--- src/rtl/cdb_arbiter.sv ---
// rtl/cdb_arbiter.sv - round-robin common-data-bus arbiter with branch-mask squash
//
// Purpose: picks one functional-unit result per cycle in round-robin order,
// registers it, and broadcasts it on the CDB one cycle later. Results whose
// branch mask hits a mispredicting branch are squashed before arbitration
// and again during the broadcast cycle.
//
// Ports:
//   clock         sole clock, posedge
//   reset         asynchronous, active-low
//   fu_valid      per-FU request
//   fu_result     per-FU result packet (result, completing_reg, valid)
//   fu_bm         per-FU branch mask of the offered result
//   b_mm_resolve  one-hot resolving branch bit, zero when none
//   b_mm_mispred  resolving branch mispredicted
//   fu_grant      combinational one-hot (or zero) consume strobe per FU
//   cdb_valid     broadcast valid this cycle
//   cdb_packet    registered broadcast packet
//   cdb_bm        registered branch mask of the broadcast

package cdb_arbiter_pkg;
   localparam int XLEN  = 32;
   localparam int REG_W = 6;
   localparam int BM_W  = 4;

   typedef logic [BM_W-1:0] b_mask_t;

   typedef struct packed {
      logic [XLEN-1:0]  result;
      logic [REG_W-1:0] completing_reg;
      logic             valid;
   } cdb_reg_packet_t;
endpackage

module cdb_arbiter
   import cdb_arbiter_pkg::*;
#(
   parameter int NUM_FU = 4
) (
   input  logic                clock,
   input  logic                reset,
   input  logic [NUM_FU-1:0]   fu_valid,
   input  cdb_reg_packet_t     fu_result [NUM_FU],
   input  b_mask_t             fu_bm     [NUM_FU],
   input  b_mask_t             b_mm_resolve,
   input  logic                b_mm_mispred,
   output logic [NUM_FU-1:0]   fu_grant,
   output logic                cdb_valid,
   output cdb_reg_packet_t     cdb_packet,
   output b_mask_t             cdb_bm
);

   localparam int PTR_W = (NUM_FU > 1) ? $clog2(NUM_FU) : 1;

   logic [PTR_W-1:0] rr_ptr_q, rr_ptr_d;
   logic             valid_q, valid_d;
   cdb_reg_packet_t  packet_q, packet_d;
   b_mask_t          bm_q, bm_d;

   logic [NUM_FU-1:0] eligible;
   logic              any_grant;
   logic [PTR_W-1:0]  grant_idx;

   // A result is squashed before arbitration when it depends on the
   // branch that is resolving as mispredicted this cycle.
   always_comb begin
      eligible = '0;
      for (int i = 0; i < NUM_FU; i++) begin
         eligible[i] = fu_valid[i] & ~(b_mm_mispred & (|(fu_bm[i] & b_mm_resolve)));
      end
   end

   // Scan rr_ptr, rr_ptr+1, ... with wrap; first eligible index wins.
   always_comb begin
      logic [PTR_W:0] sum;
      logic [PTR_W-1:0] idx;
      any_grant = 1'b0;
      grant_idx = '0;
      sum       = '0;
      idx       = '0;
      for (int k = 0; k < NUM_FU; k++) begin
         sum = {1'b0, rr_ptr_q} + (PTR_W+1)'(k);
         if (sum >= (PTR_W+1)'(NUM_FU)) begin
            sum = sum - (PTR_W+1)'(NUM_FU);
         end
         idx = sum[PTR_W-1:0];
         if (!any_grant && eligible[idx]) begin
            any_grant = 1'b1;
            grant_idx = idx;
         end
      end
   end

   // Grant is suppressed while reset is held so nothing is consumed
   // by an FU during an asynchronous reset window.
   always_comb begin
      fu_grant = '0;
      if (any_grant && reset) begin
         fu_grant[grant_idx] = 1'b1;
      end
   end

   always_comb begin
      valid_d  = any_grant;
      packet_d = packet_q;
      bm_d     = bm_q;
      rr_ptr_d = rr_ptr_q;
      if (any_grant) begin
         packet_d = fu_result[grant_idx];
         // The resolving branch is known-correct or this result would have
         // been squashed, so its bit no longer applies to the broadcast.
         bm_d     = fu_bm[grant_idx] & ~b_mm_resolve;
         rr_ptr_d = (grant_idx == PTR_W'(NUM_FU - 1)) ? '0 : grant_idx + PTR_W'(1);
      end
   end

   always_ff @(posedge clock or negedge reset) begin
      if (!reset) begin
         rr_ptr_q <= '0;
         valid_q  <= 1'b0;
         packet_q <= '0;
         bm_q     <= '0;
      end else begin
         rr_ptr_q <= rr_ptr_d;
         valid_q  <= valid_d;
         packet_q <= packet_d;
         bm_q     <= bm_d;
      end
   end

   // A registered broadcast can still be killed by a branch resolving in
   // its broadcast cycle; the stored mask itself is left untouched.
   assign cdb_valid  = valid_q & ~(b_mm_mispred & (|(bm_q & b_mm_resolve)));
   assign cdb_packet = packet_q;
   assign cdb_bm     = bm_q;

endmodule

--- config.mk ---
export PLATFORM = ihp-sg13g2
export DESIGN_NAME = cdb_arbiter
export DESIGN_NICKNAME = d
export VERILOG_FILES = /design/src/rtl/cdb_arbiter.sv
export SDC_FILE = /design/constraint.sdc
export NUM_CORES = 1
export LEC_CHECK = 0
export BUFFER_PORTS_ARGS = -buffer_cell sg13g2_buf_1
export CAP_MARGIN = 40
export CELL_PAD_IN_SITES_DETAIL_PLACEMENT = 1
export CELL_PAD_IN_SITES_GLOBAL_PLACEMENT = 2
export CORE_MARGIN = 20
export CORE_UTILIZATION = 26
export DETAILED_ROUTE_END_ITERATION = 10
export PLACE_DENSITY = 0.81
export SKIP_CTS_REPAIR_TIMING = 1
export SLEW_MARGIN = 20
export SYNTH_ARGS = -nofsm -noshare
export SYNTH_HDL_FRONTEND = slang
export SYNTH_SLANG_ARGS = --single-unit
--- constraint.sdc ---
create_clock -name clock -period 1.1 [get_ports clock]
set_input_delay 0 -clock clock [delete_from_list [all_inputs] [get_ports clock]]
set_output_delay 0 -clock clock [all_outputs]
set_load 0.05 [all_outputs]
--- ihp-sg13g2_excerpts/config.mk ---
# Some lines of ihp-sg13g2/config.mk
# A value set with ?= is a default, which the design's own settings replace.
export DONT_USE_CELLS += \
sg13g2_lgcp_1 \
sg13g2_sighold \
sg13g2_slgcp_1 \
sg13g2_dfrbp_2
export IO_PLACER_V ?= Metal2
export IO_PLACER_H ?= Metal3
export CORE_MARGIN ?= 17.5
export PLACE_DENSITY ?= 0.65
export MIN_ROUTING_LAYER    ?= Metal2
export MAX_ROUTING_LAYER    ?= Metal5
--- ihp-sg13g2_excerpts/tech.lef ---
# Some lines of ihp-sg13g2/lef/sg13g2_tech.lef
LAYER Metal2
  TYPE ROUTING ;
  DIRECTION VERTICAL ;
  PITCH 0.48 ;
  WIDTH 0.20 ;
END Metal2
LAYER Metal3
  TYPE ROUTING ;
  DIRECTION HORIZONTAL ;
  PITCH 0.42 ;
  WIDTH 0.20 ;
END Metal3
LAYER Metal4
  TYPE ROUTING ;
  DIRECTION VERTICAL ;
  PITCH 0.48 ;
  WIDTH 0.20 ;
END Metal4
LAYER Metal5
  TYPE ROUTING ;
  DIRECTION HORIZONTAL ;
  PITCH 0.42 ;
  WIDTH 0.20 ;
END Metal5
# Some lines of ihp-sg13g2/lef/sg13g2_stdcell.lef
SITE CoreSite
  CLASS CORE ;
  SIZE 0.48 BY 3.78 ;
END CoreSite
--- ihp-sg13g2_excerpts/setRC.tcl ---
# Some lines of ihp-sg13g2/setRC.tcl
# kohm/um and pF/um, for estimates until the routed wires are extracted.
set_layer_rc -layer Metal2 -resistance 2.53519E-03 -capacitance 1.69121E-04
set_layer_rc -layer Metal3 -resistance 1.54329E-03 -capacitance 1.82832E-04
set_layer_rc -layer Metal4 -resistance 6.31424E-04 -capacitance 1.66454E-04
set_layer_rc -layer Metal5 -resistance 6.84051E-04 -capacitance 8.57431E-05
set_wire_rc -signal -resistance 2.07259E-03 -capacitance 1.73072E-04
set_wire_rc -clock -resistance 2.48603E-03 -capacitance 1.44812E-04
--- ihp-sg13g2_excerpts/cells.lib ---
/* Excerpt of the cell library that the flow read, with its values unchanged. It holds, for a
   selection of cell families, the type with the most instances after synthesis of run 1. Some cells
   of the worst setup path after layout of run 1 are included. Some of that path's arcs have their
   delay table, with only the index points near the path's slews and loads. Where several tables fit
   an arc's edges, the slowest sets its delay; tables that set no delay on this path are left out.
   Everything else is left out. */
/* ihp-sg13g2/lib/sg13g2_stdcell_typ_1p20V_25C.lib */
library (sg13g2_stdcell_typ_1p20V_25C) {
  delay_model : table_lookup;
  capacitive_load_unit (1,pf);
  leakage_power_unit : "1pW";
  time_unit : "1ns";
  voltage_unit : "1V";
  nom_temperature : 25;
  nom_voltage : 1.2;
  operating_conditions (sg13g2_stdcell_typ_1p20V_25C) {
    process : 1;
    temperature : 25;
    voltage : 1.2;
  }
  lu_table_template (TIMING_DELAY_7x7ds1) {
    variable_1 : input_net_transition;
    variable_2 : total_output_net_capacitance;
  }
  cell (sg13g2_a21o_2) {
    area : 14.5152;
    pin (X) {
      direction : "output";
      function : "((A1*A2)+B1)";
      timing () {
        related_pin : "A1";
        timing_sense : positive_unate;
        timing_type : combinational;
        when : "!B1";
        cell_fall (TIMING_DELAY_7x7ds1) {
          index_1 ("0.0186, 0.0966");
          index_2 ("0.001, 0.0468");
          values ( \
            "0.116168, 0.192407", \
            "0.146876, 0.22352" \
          );
        }
      }
    }
    pin (A1) {
      direction : "input";
      capacitance : 0.00289873;
    }
    pin (A2) {
      direction : "input";
      capacitance : 0.00289238;
    }
    pin (B1) {
      direction : "input";
      capacitance : 0.00274853;
    }
  }
  cell (sg13g2_a22oi_1) {
    area : 10.8486;
    cell_leakage_power : 138.865;
    pin (Y) {
      direction : "output";
      function : "!((A1*A2)+(B1*B2))";
    }
    pin (A1) {
      direction : "input";
      capacitance : 0.00310361;
    }
    pin (A2) {
      direction : "input";
      capacitance : 0.00309569;
    }
    pin (B1) {
      direction : "input";
      capacitance : 0.00303787;
    }
    pin (B2) {
      direction : "input";
      capacitance : 0.00301539;
    }
  }
  cell (sg13g2_buf_16) {
    area : 45.36;
    cell_leakage_power : 1385.39;
    pin (X) {
      direction : "output";
      function : "A";
    }
    pin (A) {
      direction : "input";
      capacitance : 0.0170499;
    }
  }
  cell (sg13g2_buf_2) {
    area : 9.072;
    pin (X) {
      direction : "output";
      function : "A";
      timing () {
        related_pin : "A";
        timing_sense : positive_unate;
        timing_type : combinational;
        cell_rise (TIMING_DELAY_7x7ds1) {
          index_1 ("0.0186, 0.0966, 0.174");
          index_2 ("0.001, 0.0468");
          values ( \
            "0.0560683, 0.126202", \
            "0.0935084, 0.164723", \
            "0.117733, 0.190429" \
          );
        }
      }
    }
    pin (A) {
      direction : "input";
      capacitance : 0.00261926;
    }
  }
  cell (sg13g2_buf_8) {
    area : 23.5872;
    pin (X) {
      direction : "output";
      function : "A";
      timing () {
        related_pin : "A";
        timing_sense : positive_unate;
        timing_type : combinational;
        cell_rise (TIMING_DELAY_7x7ds1) {
          index_1 ("0.0186, 0.0966");
          index_2 ("0.001, 0.1872, 0.312");
          values ( \
            "0.0558704, 0.128711, 0.172578", \
            "0.0936785, 0.167695, 0.211413" \
          );
        }
      }
    }
    pin (A) {
      direction : "input";
      capacitance : 0.00856578;
    }
  }
  cell (sg13g2_dfrbpq_1) {
    area : 48.9888;
    cell_leakage_power : 510.516;
    pin (Q) {
      direction : "output";
      function : "IQ";
    }
    pin (CLK) {
      direction : "input";
      capacitance : 0.00276968;
    }
    pin (D) {
      direction : "input";
      capacitance : 0.00141962;
    }
    pin (RESET_B) {
      direction : "input";
      capacitance : 0.00508666;
    }
    ff (IQ,IQN) {
      clear : "RESET_B'";
      clocked_on : "CLK";
      next_state : "D";
    }
  }
  cell (sg13g2_mux4_1) {
    area : 38.1024;
    cell_leakage_power : 464.975;
    pin (X) {
      direction : "output";
      function : "(A0*(!S0*!S1))+(A1*(S0*!S1))+(A2*(!S0*S1))+(A3*(S0*S1))";
    }
    pin (A0) {
      direction : "input";
      capacitance : 0.0027824;
    }
    pin (A1) {
      direction : "input";
      capacitance : 0.00275974;
    }
    pin (A2) {
      direction : "input";
      capacitance : 0.00278105;
    }
    pin (A3) {
      direction : "input";
      capacitance : 0.00284281;
    }
    pin (S0) {
      direction : "input";
      capacitance : 0.00824878;
    }
    pin (S1) {
      direction : "input";
      capacitance : 0.00501805;
    }
  }
  cell (sg13g2_nand3_1) {
    area : 9.072;
    pin (Y) {
      direction : "output";
      function : "!(A*B*C)";
      timing () {
        related_pin : "C";
        timing_sense : negative_unate;
        timing_type : combinational;
        cell_fall (TIMING_DELAY_7x7ds1) {
          index_1 ("0.0186, 0.0966");
          index_2 ("0.001, 0.0234");
          values ( \
            "0.0571511, 0.192513", \
            "0.0828929, 0.223763" \
          );
        }
      }
    }
    pin (A) {
      direction : "input";
      capacitance : 0.00287977;
    }
    pin (B) {
      direction : "input";
      capacitance : 0.00300949;
    }
    pin (C) {
      direction : "input";
      capacitance : 0.00297917;
    }
  }
  cell (sg13g2_nor2_2) {
    area : 10.8864;
    pin (Y) {
      direction : "output";
      function : "!(A+B)";
      timing () {
        related_pin : "A";
        timing_sense : negative_unate;
        timing_type : combinational;
        cell_rise (TIMING_DELAY_7x7ds1) {
          index_1 ("0.174, 0.3294");
          index_2 ("0.001, 0.0234, 0.039");
          values ( \
            "0.0745904, 0.16073, 0.209575", \
            "0.0886413, 0.198483, 0.254663" \
          );
        }
      }
    }
    pin (A) {
      direction : "input";
      capacitance : 0.00580332;
    }
    pin (B) {
      direction : "input";
      capacitance : 0.00560432;
    }
  }
  cell (sg13g2_o21ai_1) {
    area : 9.072;
    pin (Y) {
      direction : "output";
      function : "!((A1+A2)*B1)";
      timing () {
        related_pin : "A1";
        timing_sense : negative_unate;
        timing_type : combinational;
        cell_fall (TIMING_DELAY_7x7ds1) {
          index_1 ("0.0186, 0.0966");
          index_2 ("0.001, 0.0234, 0.039");
          values ( \
            "0.0463427, 0.141384, 0.206096", \
            "0.0732122, 0.176555, 0.241735" \
          );
        }
      }
    }
    pin (A1) {
      direction : "input";
      capacitance : 0.00337155;
    }
    pin (A2) {
      direction : "input";
      capacitance : 0.0033406;
    }
    pin (B1) {
      direction : "input";
      capacitance : 0.00320963;
    }
  }
}
---- The excerpt's cells in the synthesized netlist of run 1 ----
cells by type
  cell type                      count  area of all instances (sq um)
  dfrbpq_1                       46     2253.5
  mux4_1                         43     1638.4
  buf_16                         10     453.6
  a22oi_1                        10     108.5
  nand3_1                        4      36.3
  o21ai_1                        3      27.2
  a21o_2                         1      14.5
  types not in the excerpt (15)  91     1181.2
  all cells                      208    5713.2

---- Cell delays on the worst setup path of the routed design of run 1 ----
Extracted parasitics: loads include the wires, and delays are computed at the effective capacitance, not at the whole load.
launch
  path type ............................... input port to output port
  arrival at the input port ............... 0.0000 ns
arc by arc
  cell type  pins     edge in and out  input wire delay (ns)  slew at the input (ns)  output load (pF)  cell delay (ns)  arrival at the output (ns)
  buf_1      A -> X   rise -> rise     0.0000                 0.0001                  0.0212            0.1008           0.1008
  a22oi_1    B2 -> Y  rise -> fall     0.0001                 0.0933                  0.0078            0.0920           0.1929
  a21o_2     A1 -> X  fall -> fall     0.0001                 0.0789                  0.0159            0.1647           0.3577
  nand2_2    B -> Y   fall -> rise     0.0002                 0.0485                  0.0140            0.0546           0.4125
  o21ai_1    A1 -> Y  rise -> fall     0.0002                 0.0452                  0.0087            0.0892           0.5019
  a221oi_1   B2 -> Y  fall -> rise     0.0001                 0.0697                  0.0065            0.1755           0.6775
  buf_2      A -> X   rise -> rise     0.0001                 0.1479                  0.0186            0.1373           0.8149
  buf_8      A -> X   rise -> rise     0.0002                 0.0519                  0.0337            0.0846           0.8996
  buf_16     A -> X   rise -> rise     0.0010                 0.0306                  0.0299            0.0674           0.9680
  buf_16     A -> X   rise -> rise     0.0005                 0.0217                  0.0167            0.0606           1.0290
  nand3_1    C -> Y   rise -> fall     0.0002                 0.0183                  0.0161            0.1483           1.1776
  nor2_2     A -> Y   fall -> rise     0.0002                 0.1772                  0.0131            0.1216           1.2993
  buf_8      A -> X   rise -> rise     0.0002                 0.0849                  0.0558            0.1090           1.4085
end of the path
  data arrival time ....................... 1.4101 ns
  data required time ...................... 1.1000 ns
  slack ................................... -0.3101 ns

==> results.tsv, run 1 <==
stage	metric	value	unit
sta	skew final	0.00138	ns
floorplan	Core ar.	0.0212	sq mm
grt	GRT busiest layer	Metal2	
critical_path	crit path capture type	output pin	
yosys	Synth cell types	22	
run_status	status	finished, violations left	
floorplan	Die X	188	um
sta	Slew Limit Fails	0	
cells_and_area	share of cells above drive strength 1	0.147	
yosys	leading area contributor after synthesis	dfrbpq_1	
floorplan	io pins	231	
clock_network	CTS H-Tree Depth	3	
routing	DR DRC count	0	
clock_network	CTS Root Buffer Type	buf_8	
sta	Slew Limit Headroom	0.897	
placement	DP Worst Slack	-0.431	ns
power	Psw	2680	uW
floorplan	die area	0.0354	sq mm
floorplan	Tapcells	0	
grt	Metal2 usage in global routing	0.166	
sta	setup violators final	48	
cells_and_area	final core occ	0.399	
yosys	simple-gate area share of the yosys netlist	0.0407	
yosys	register bit total from synthesis	46	
floorplan	die height	188	um
power	sequential power share	0.385	
routing	Metal2 Wirelength	9940	um
cells_and_area	Fill cells	1469	
cells_and_area	Layout Nets	700	
grt	GRT Total Usage	0.0683	
grt	vias in the first global route	3310	
power	Clk pwr share	0.121	
sta	RSZ-0062 raised after global routing	yes	
critical_path	crit-path max FO	5	
clock_network	Skew-Pair Late Insertion Delay	0.17	ns
power	Worst VDD drop	10.2	mV
yosys	largest family of logic cells by synthesized area	multiplexers	
critical_path	critical path cell sequence	buf_1, a22oi_1, a21o_2, nand2_2, o21ai_1, a221oi_1, buf_2, buf_8, buf_16, buf_16, nand3_1, nor2_2, buf_8	
grt	GRT Metal3 Usage	0.112	
cells_and_area	most frequent cells in the layout	buf_1 (261), dfrbpq_1 (45), mux4_1 (43), mux2_1 (39), buf_8 (32)	
sta	Final Hold Vio Count	0	
sta	actual slew at the worst max-slew pin	0.259	ns
yosys	XOR/XNOR Fraction of Synth Area	0.00254	
power	Lkg Pwr	0.818	uW
grt	initial antenna violation count	0	
critical_path	CP top delay family	buffers and inverters	
critical_path	CP required	1.10	ns
yosys	largest cells by area after synthesis	dfrbpq_1 (39%), mux4_1 (29%), mux2_1 (12%), buf_16 (7.9%), a22oi_1 (1.9%)	
yosys	ys flop type	dfrbpq_1	
cells_and_area	Sequential cell area	0.00226	sq mm
sta	max-fanout violation count	0	
clock_network	CTS clock-pin slew for the worst setup and hold paths	0.03	ns
routing	wire length on Metal3	8580	um
hold_path	worst min-delay path class	in2reg	
grt	Congestion Overflow GR	0	
cells_and_area	area of the multi-input gates	0.00292	sq mm
yosys	Synth Net Count	391	
routing	Metal4 wire length	197	um
grt	GR Util Metal4	0.000754	
routing	Detailed Routing Iterations Pass 1	4	
routing	total number of vias	2950	
power	Net Sw Frac	0.317	
yosys	sequential area share after synthesis	0.394	
clock_network	CTS tree	done	
power	pwr dens	998	mW/mm^2
routing	DRT iter0 DRCs	151	
power	combinational share of power	0.494	
clock_network	clock buffer depth	2	
run_status	failing checks	setup timing	
floorplan	row count	38	
yosys	multiplexer share of the synthesized area	0.411	
placement	final RePlAce weighted congestion	0.656	
yosys	Synth top area share	0.394	
critical_path	CP max stage cell	a221oi_1	
placement	IO buf count	230	
job	max-cap viol count	0	
grt	largest net degree at the start of global routing	9	
clock_network	Inserted Clock Buffers	9	
floorplan	Starting Density	0.269	
yosys	Synth warnings	1	
cells_and_area	Layout area overhead	48.2	%
yosys	Avg Inst Size Synth	27.5	sq um
critical_path	Setup Crit Path Kind	in2out	
routing	antenna violation net count after detailed routing	0	
sta	fin crit share	1.28	
yosys	Post-Syn Instances	208	
critical_path	Crit path largest cell delay	0.18	ns
grt	first-pass GRT wire length	26700	um
sta	Fmax achieved	709	MHz
routing	final wirelength	18700	um
cells_and_area	ant diodes	0	
routing	via/cell ratio	5.71	
yosys	post-synthesis compound-gate area fraction	0.0520	
critical_path	WP buf/inv	6	
routing	WL/cell	36.2	um
critical_path	WP data arrival	1.41	ns
yosys	post-synthesis cell area	0.00571	sq mm
clock_network	CTS Sinks	46	
cells_and_area	fin area	0.00847	sq mm
critical_path	Setup crit start kind	primary input	
placement	DP Area	0.00784	sq mm
cells_and_area	most common cell after layout, fill and taps aside	buf_1	
power	Internal	5780	uW
sta	post-layout minimum cycle time	1.41	ns
placement	detailed placer's ending HPWL	16500	um
sta	worst setup margin	-0.310	ns
## metrics by stage
stage	instances	setup TNS, ns	total power, uW	hold WS (ns)
after floorplan	208	-1.77	6180	0.0970
after global routing	517	-13.12	8820	0.165
after global placement	497	-13.73	7030	0.307
after detailed placement	497	-18.10	7100	0.310
final	517	-9.93	8450	0.166
after CTS	508	-11.81	8160	0.158
## power groups by stage
stage / clock network [uW] / registers, uW / logic, uW
floorplan: 0 / 4160 / 2020
global placement: 0 / 3260 / 3770
detailed placement: 0 / 3270 / 3830
CTS: 1070 / 3260 / 3840
global route: 1120 / 3320 / 4380
finish: 1020 / 3260 / 4180
## flip-flops by register name, indices dropped and copies added (netlist names)
register	count
rr_ptr_q	2
valid_q	1
cdb_packet	39
cdb_bm	4
## worst min-delay path: cells and delay by family
| kind | cells | cell delay, ns |
|---|---|---|
| AO/OA/AOI/OAI | 1 | 0.11 |
| buffers and inverters | 2 | 0.16 |
| AND/OR/NAND/NOR | 1 | 0.04 |
## path summary, 6_finish.rpt
check	from	endpoint	slack (ns)	cells past startpoint
max	b_mm_resolve[2]	fu_grant[1]	-0.31	13
min	b_mm_resolve[3]	cdb_bm[3]$_DFFE_PN0P_	0.17	4
max reg2reg	rr_ptr_q[1]$_DFFE_PN0P_	cdb_packet[38]$_DFFE_PN0P_	-0.23	9
min reg2reg	cdb_packet[19]$_DFFE_PN0P_	cdb_packet[19]$_DFFE_PN0P_	0.31	1
max in group asynchronous	reset	cdb_packet[15]$_DFFE_PN0P_	0.55	3
min in group asynchronous	reset	cdb_packet[30]$_DFFE_PN0P_	0.26	2
## layer usage
layer / share of wire / up-vias
Metal1: - / 1531
Metal2: 0.53 / 1384
Metal3: 0.46 / 35
Metal4: 0.011 / 0
Metal5: 0 / -
## Yosys cell counts, types with 3 or more instances
library cell,number
buf_1,6
buf_16,10
a22oi_1,10
inv_1,8
a21o_1,6
o21ai_1,3
mux4_1,43
a21oi_1,3
nor2b_1,6
a221oi_1,3
nor2_1,9
nand3_1,4
nand2_1,3
dfrbpq_1,46
mux2_1,39
## cell families after synthesis
family	Yosys count
DFF	46
AOI/OAI and AO/OA	26
and+or+nand+nor	27
buffers and inverters	26
xor gates and xnor gates	1
muxes	82
## layout make-up
cell class / count / area share
clock buffers: 9 / 0.0251
clock inverters: 2 / 0.00129
inverters: 8 / 0.00600
multi-input cells: 136 / 0.345
flip-flops and latches: 46 / 0.266
repair buffers: 316 / 0.356
Note: power is estimated with default switching activity, not from simulation.
==> inputs of run 2 (changes only) <==
Settings changed: MAX_ROUTING_LAYER set to Metal4.
==> results.tsv, run 2 (synthesis gave the netlist of run 1 again) <==
stage	metric	value	unit	change
critical_path	WP data arrival	1.43	ns	+0.02 ns
power	Clk pwr share	0.121		about the same
cells_and_area	ant diodes	0		unchanged
sta	skew final	0.00192	ns	+0.000547 ns
floorplan	Core ar.	0.0212	sq mm	unchanged
floorplan	die area	0.0354	sq mm	unchanged
cells_and_area	area of the multi-input gates	0.00292	sq mm	unchanged
clock_network	Inserted Clock Buffers	9		unchanged
sta	setup violators final	48		unchanged
clock_network	CTS clock-pin slew for the worst setup and hold paths	0.03	ns	about the same
critical_path	launch point of the worst reg-to-reg path	rr_ptr_q[1]$_DFFE_PN0P_		
power	Net Sw Frac	0.318		+0.00101
run_status	status	finished, violations left		
job	max-cap viol count	0		unchanged
critical_path	R2R setup slack	-0.24	ns	about the same
critical_path	CP required	1.10	ns	about the same
sta	Hold WS	0.166	ns	+0.000133 ns
cells_and_area	number of flip-flops in the largest register	39		unchanged
cells_and_area	Non-Filler Instances	517		unchanged
power	Tot Pwr	8470	uW	+0.15%
sta	setup tns final	-10.62	ns	-0.695 ns
placement	DP Area	0.00784	sq mm	unchanged
hold_path	hold_sp	b_mm_resolve[3]		
grt	initial antenna violation count	0		unchanged
critical_path	capturing point of the worst reg2reg path	cdb_packet[35]$_DFFE_PN0P_		
grt	GRT Total Usage	0.0948		+0.0265
sta	Fmax achieved	702	MHz	-1.1%
routing	WL/cell	36.3	um	about the same
power	Worst VDD drop	10.3	mV	+0.44%
clock_network	CTS Root Buffer Type	buf_8		
clock_network	CTS H-Tree Depth	3		unchanged
sta	Slew Limit Headroom	0.896		about the same
sta	Slew Limit Fails	0		unchanged
routing	Detailed Routing Iterations Pass 1	4		unchanged
clock_network	clock buffer depth	2		unchanged
floorplan	die height	188	um	unchanged
placement	final RePlAce weighted congestion	0.819		+25%
sta	post-layout minimum cycle time	1.43	ns	+0.0150 ns
power	combinational share of power	0.494		about the same
routing	DRT iter0 DRCs	158		+4.6%
critical_path	Setup Crit Path Kind	in2out		
placement	placed cell count	497		unchanged
cells_and_area	most frequent cells in the layout	buf_1 (261), dfrbpq_1 (45), mux4_1 (43), mux2_1 (39), buf_8 (32)		
run_status	failing checks	setup timing		
cells_and_area	Sequential cell area	0.00226	sq mm	unchanged
routing	via/cell ratio	5.67		-0.68%
sta	fin crit share	1.30		+0.0137
hold_path	Hold Path Sink	cdb_bm[3]$_DFFE_PN0P_		
hold_path	hold depth	4		unchanged
grt	Congestion Overflow GR	0		unchanged
power	Psw	2690	uW	+0.47%
sta	worst setup margin	-0.325	ns	-0.0150 ns
critical_path	crit-path max FO	5		unchanged
power	Internal	5780	uW	about the same
clock_network	Skew-Pair Late Insertion Delay	0.17	ns	about the same
cells_and_area	share of cells above drive strength 1	0.147		unchanged
critical_path	Setup crit start kind	primary input		
power	sequential power share	0.385		about the same
power	Lkg Pwr	0.818	uW	unchanged
cells_and_area	Layout area overhead	48.2	%	unchanged
routing	antenna violation net count after detailed routing	0		unchanged
clock_network	CTS Sinks	46		unchanged
placement	detailed placer's ending HPWL	16500	um	unchanged
placement	IO buf count	230		unchanged
floorplan	Die X	188	um	unchanged
floorplan	Starting Density	0.269		unchanged
cells_and_area	Layout Nets	700		unchanged
routing	Metal2 Wirelength	10000	um	+0.91%
floorplan	row count	38		unchanged
cells_and_area	fin area	0.00847	sq mm	unchanged
routing	final wirelength	18700	um	about the same
grt	vias in the first global route	3326		+0.48%
routing	Metal4 wire length	189	um	-4.1%
routing	DR DRC count	0		unchanged
sta	max-fanout violation count	0		unchanged
cells_and_area	most common cell after layout, fill and taps aside	buf_1		
floorplan	io pins	231		unchanged
critical_path	crit path capture type	output pin		
power	pwr dens	1000	mW/mm^2	+0.15%
routing	wire length on Metal3	8520	um	-0.73%
sta	actual slew at the worst max-slew pin	0.261	ns	+0.00207 ns
clock_network	CTS tree	done		
grt	largest net degree at the start of global routing	9		unchanged
cells_and_area	Fill cells	1469		unchanged
hold_path	worst min-delay path class	in2reg		
grt	first-pass GRT wire length	26800	um	+0.30%
sta	RSZ-0062 raised after global routing	yes		
critical_path	worst r2r path cells	9		unchanged
routing	total number of vias	2930		-0.68%
floorplan	Tapcells	0		unchanged
sta	Final Hold Vio Count	0		unchanged
-- run 2: cell counts in the layout (fill, tap and decap cells not counted) --
Identical to the previous run, type by type.
-- run 2: stage by stage --
stage	util	setup WS [ns]
floorplan	-	-0.114
global placement	0.369	-0.343
detailed placement	0.369	-0.431
CTS	0.380	-0.401
global route	0.399	-0.390
finish	0.399	-0.325
-- run 2: layout make-up --
cell class | count | share of cell area
flip-flops and latches | 46 | 0.266
multi-input cells | 136 | 0.345
clock inverters | 2 | 0.00129
clock buffers | 9 | 0.0251
repair buffers | 316 | 0.356
inverters | 8 | 0.00600
-- run 2: how the worst max path moves through the flow --
| stage | from | endpoint | slack, ns | depth (start not counted) |
|---|---|---|---|---|
| finish | b_mm_resolve[2] | fu_grant[1] | -0.33 | 13 |
| global route | rr_ptr_q[1]$_DFFE_PN0P_ | fu_grant[1] | -0.39 | 10 |
| CTS | rr_ptr_q[1]$_DFFE_PN0P_ | fu_grant[3] | -0.40 | 9 |
| detailed placement | b_mm_resolve[0] | cdb_packet[11]$_DFFE_PN0P_ | -0.43 | 10 |
| global placement | b_mm_resolve[2] | cdb_packet[35]$_DFFE_PN0P_ | -0.34 | 11 |
| floorplan | fu_bm[13] | fu_grant[1] | -0.11 | 10 |
-- run 2: power by group through the flow --
stage / registers, uW / clock network, uW / logic [uW]
after global routing: 3320 / 1120 / 4380
after floorplan: 4160 / 0 / 2020
after CTS: 3260 / 1070 / 3840
final: 3260 / 1030 / 4180
after detailed placement: 3270 / 0 / 3830
after global placement: 3260 / 0 / 3770
-- run 2: worst max-delay path: stages --
cell and delay, ns:
buf_1 0.10, a22oi_1 0.09, a21o_2 0.17, nand2_2 0.05
o21ai_1 0.09, a221oi_1 0.18, buf_2 0.14, buf_8 0.08
buf_16 0.07, buf_16 0.06, nand3_1 0.15, nor2_2 0.12
buf_8 0.11
-- run 2: layer usage --
metal | vias up | track usage | share of wire
Metal1 | 1527 | - | -
Metal2 | 1374 | 0.167 | 0.54
Metal3 | 29 | 0.112 | 0.45
Metal4 | 0 | 0.000754 | 0.010
Metal5 | - | - | 0
==> inputs of run 3 (changes only) <==
--- a/config.mk
+++ b/config.mk
@@ -13,2 +13,3 @@
 export CORE_UTILIZATION = 26
+export CTS_BUF_LIST = sg13g2_buf_2 sg13g2_buf_4 sg13g2_buf_8
 export DETAILED_ROUTE_END_ITERATION = 10
==> constraint.sdc (replaced) <==
create_clock -name clock -period 1.1 [get_ports clock]
set_input_delay 0.055 -clock clock [delete_from_list [all_inputs] [get_ports clock]]
set_output_delay 0.055 -clock clock [all_outputs]
set_load 0.05 [all_outputs]
==> results.tsv, run 3 (synthesis gave the netlist of run 1 again) <==
stage	metric	value	unit	change
cells_and_area	ant diodes	0		unchanged
cells_and_area	Fill cells	1476		+0.48%
critical_path	worst r2r path cells	9		unchanged
floorplan	die area	0.0354	sq mm	unchanged
placement	IO buf count	230		unchanged
placement	placed cell count	504		+1.4%
sta	Slew Limit Headroom	0.902		+0.00626
placement	detailed placer's ending HPWL	16400	um	-0.17%
grt	Congestion Overflow GR	0		unchanged
clock_network	CTS Sinks	46		unchanged
routing	DR DRC count	0		unchanged
critical_path	Setup crit start kind	primary input		
cells_and_area	Sequential cell area	0.00226	sq mm	unchanged
sta	Final Hold Vio Count	0		unchanged
power	pwr dens	988	mW/mm^2	-1.2%
hold_path	hold depth	4		unchanged
sta	setup tns final	-13.89	ns	-3.27 ns
cells_and_area	number of flip-flops in the largest register	39		unchanged
placement	final RePlAce weighted congestion	0.813		-0.66%
clock_network	clock buffer depth	2		unchanged
sta	Fmax achieved	688	MHz	-1.9%
critical_path	Setup Crit Path Kind	in2out		
clock_network	CTS tree	done		
critical_path	crit-path max FO	6		+1
clock_network	CTS H-Tree Depth	3		unchanged
sta	setup violators final	48		unchanged
grt	initial antenna violation count	0		unchanged
cells_and_area	fin area	0.00881	sq mm	+4.0%
critical_path	CP required	1.04	ns	-0.06 ns
job	max-cap viol count	0		unchanged
critical_path	crit path capture type	output pin		
sta	Slew Limit Fails	0		unchanged
sta	max-fanout violation count	0		unchanged
floorplan	io pins	231		unchanged
hold_path	worst min-delay path class	in2reg		
cells_and_area	final core occ	0.415		+0.0160
floorplan	Starting Density	0.269		unchanged
sta	Hold WS	0.182	ns	+0.0163 ns
sta	worst setup margin	-0.353	ns	-0.0283 ns
run_status	status	finished, violations left		
clock_network	CTS clock-pin slew for the worst setup and hold paths	0.03	ns	about the same
cells_and_area	Non-Filler Instances	533		+3.1%
grt	vias in the first global route	3395		+2.1%
floorplan	Core ar.	0.0212	sq mm	unchanged
placement	DP Area	0.00791	sq mm	+0.97%
routing	total number of vias	2950		+0.68%
floorplan	Tapcells	0		unchanged
cells_and_area	Layout Nets	716		+2.3%
sta	actual slew at the worst max-slew pin	0.245	ns	-0.0157 ns
routing	WL/cell	35.6	um	-1.8%
sta	post-layout minimum cycle time	1.45	ns	+0.0283 ns
sta	fin crit share	1.32		+0.0258
cells_and_area	share of cells above drive strength 1	0.150		+0.00309
critical_path	WP data arrival	1.40	ns	-0.03 ns
grt	first-pass GRT wire length	26900	um	+0.24%
clock_network	CTS Root Buffer Type	buf_8		
run_status	failing checks	setup timing		
clock_network	Skew-Pair Late Insertion Delay	0.17	ns	about the same
power	Lkg Pwr	0.801	uW	-2.0%
grt	largest net degree at the start of global routing	9		unchanged
sta	skew final	0.00304	ns	+0.00112 ns
cells_and_area	most common cell after layout, fill and taps aside	buf_1		
routing	via/cell ratio	5.53		-2.3%
floorplan	row count	38		unchanged
cells_and_area	most frequent cells in the layout	buf_1 (273), dfrbpq_1 (45), mux4_1 (43), mux2_1 (39), buf_8 (31)		
grt	GRT Total Usage	0.0953		+0.000457
cells_and_area	Layout area overhead	54.2	%	
routing	Detailed Routing Iterations Pass 1	4		unchanged
power	Worst VDD drop	10.5	mV	+2.1%
floorplan	Die X	188	um	unchanged
routing	final wirelength	19000	um	+1.2%
sta	RSZ-0062 raised after global routing	yes		
routing	DRT iter0 DRCs	112		-29%
clock_network	Inserted Clock Buffers	9		unchanged
cells_and_area	area of the multi-input gates	0.00292	sq mm	unchanged
floorplan	die height	188	um	unchanged
routing	antenna violation net count after detailed routing	0		unchanged
==> run 3: power breakdown <==
part | switching [uW] | internal (uW)
combinational | 2080 | 2330
sequential | 196 | 3040
clock | 445 | 607
total | 2720 | 5990
==> run 3: metal layers <==
layer / GRT usage / vias to the layer above / wire (um)
Metal2: 0.171 / 1362 / 10500
Metal1: - / 1561 / -
Metal4: 0 / 0 / 114
Metal5: - / - / 0
Metal3: 0.110 / 27 / 8330
==> run 3: worst max-delay path, cell delays in order <==
cell and delay (ns):
buf_1 0.07, a22oi_1 0.14, a21oi_2 0.11, nor2b_2 0.08
o21ai_1 0.07, a221oi_1 0.21, buf_4 0.18, buf_16 0.08
buf_1 0.06, nand3_1 0.13, nor2_2 0.10, buf_8 0.11
==> run 3: final cells by class <==
type,count,area share
Clock inverter,2,0.00124
Inverter,8,0.00659
Multi-Input combinational cell,136,0.332
Timing Repair Buffer,332,0.380
Clock buffer,9,0.0241
Sequential cell,46,0.256
==> run 3: worst paths after layout <==
| kind | from | slack [ns] | end |
|---|---|---|---|
| worst min register to register | cdb_packet[26]$_DFFE_PN0P_ | 0.31 | cdb_packet[26]$_DFFE_PN0P_ |
| min in group asynchronous | reset | 0.28 | cdb_packet[23]$_DFFE_PN0P_ |
| worst max register to register | rr_ptr_q[1]$_DFFE_PN0P_ | -0.31 | cdb_packet[32]$_DFFE_PN0P_ |
| worst max-delay path | fu_bm[10] | -0.35 | fu_grant[1] |
| max in group asynchronous | reset | 0.48 | cdb_packet[9]$_DFFE_PN0P_ |
| worst min-delay path | b_mm_resolve[0] | 0.18 | cdb_bm[0]$_DFFE_PN0P_ |
==> run 3: per-stage QoR <==
step | total power [uW] | setup WS (ns)
6_report | 8700 | -0.353
5_1_grt | 9110 | -0.472
4_1_cts | 8250 | -0.462
3_5_place_dp | 7150 | -0.530
3_3_place_gp | 7080 | -0.444
2_1_floorplan | 6180 | -0.121
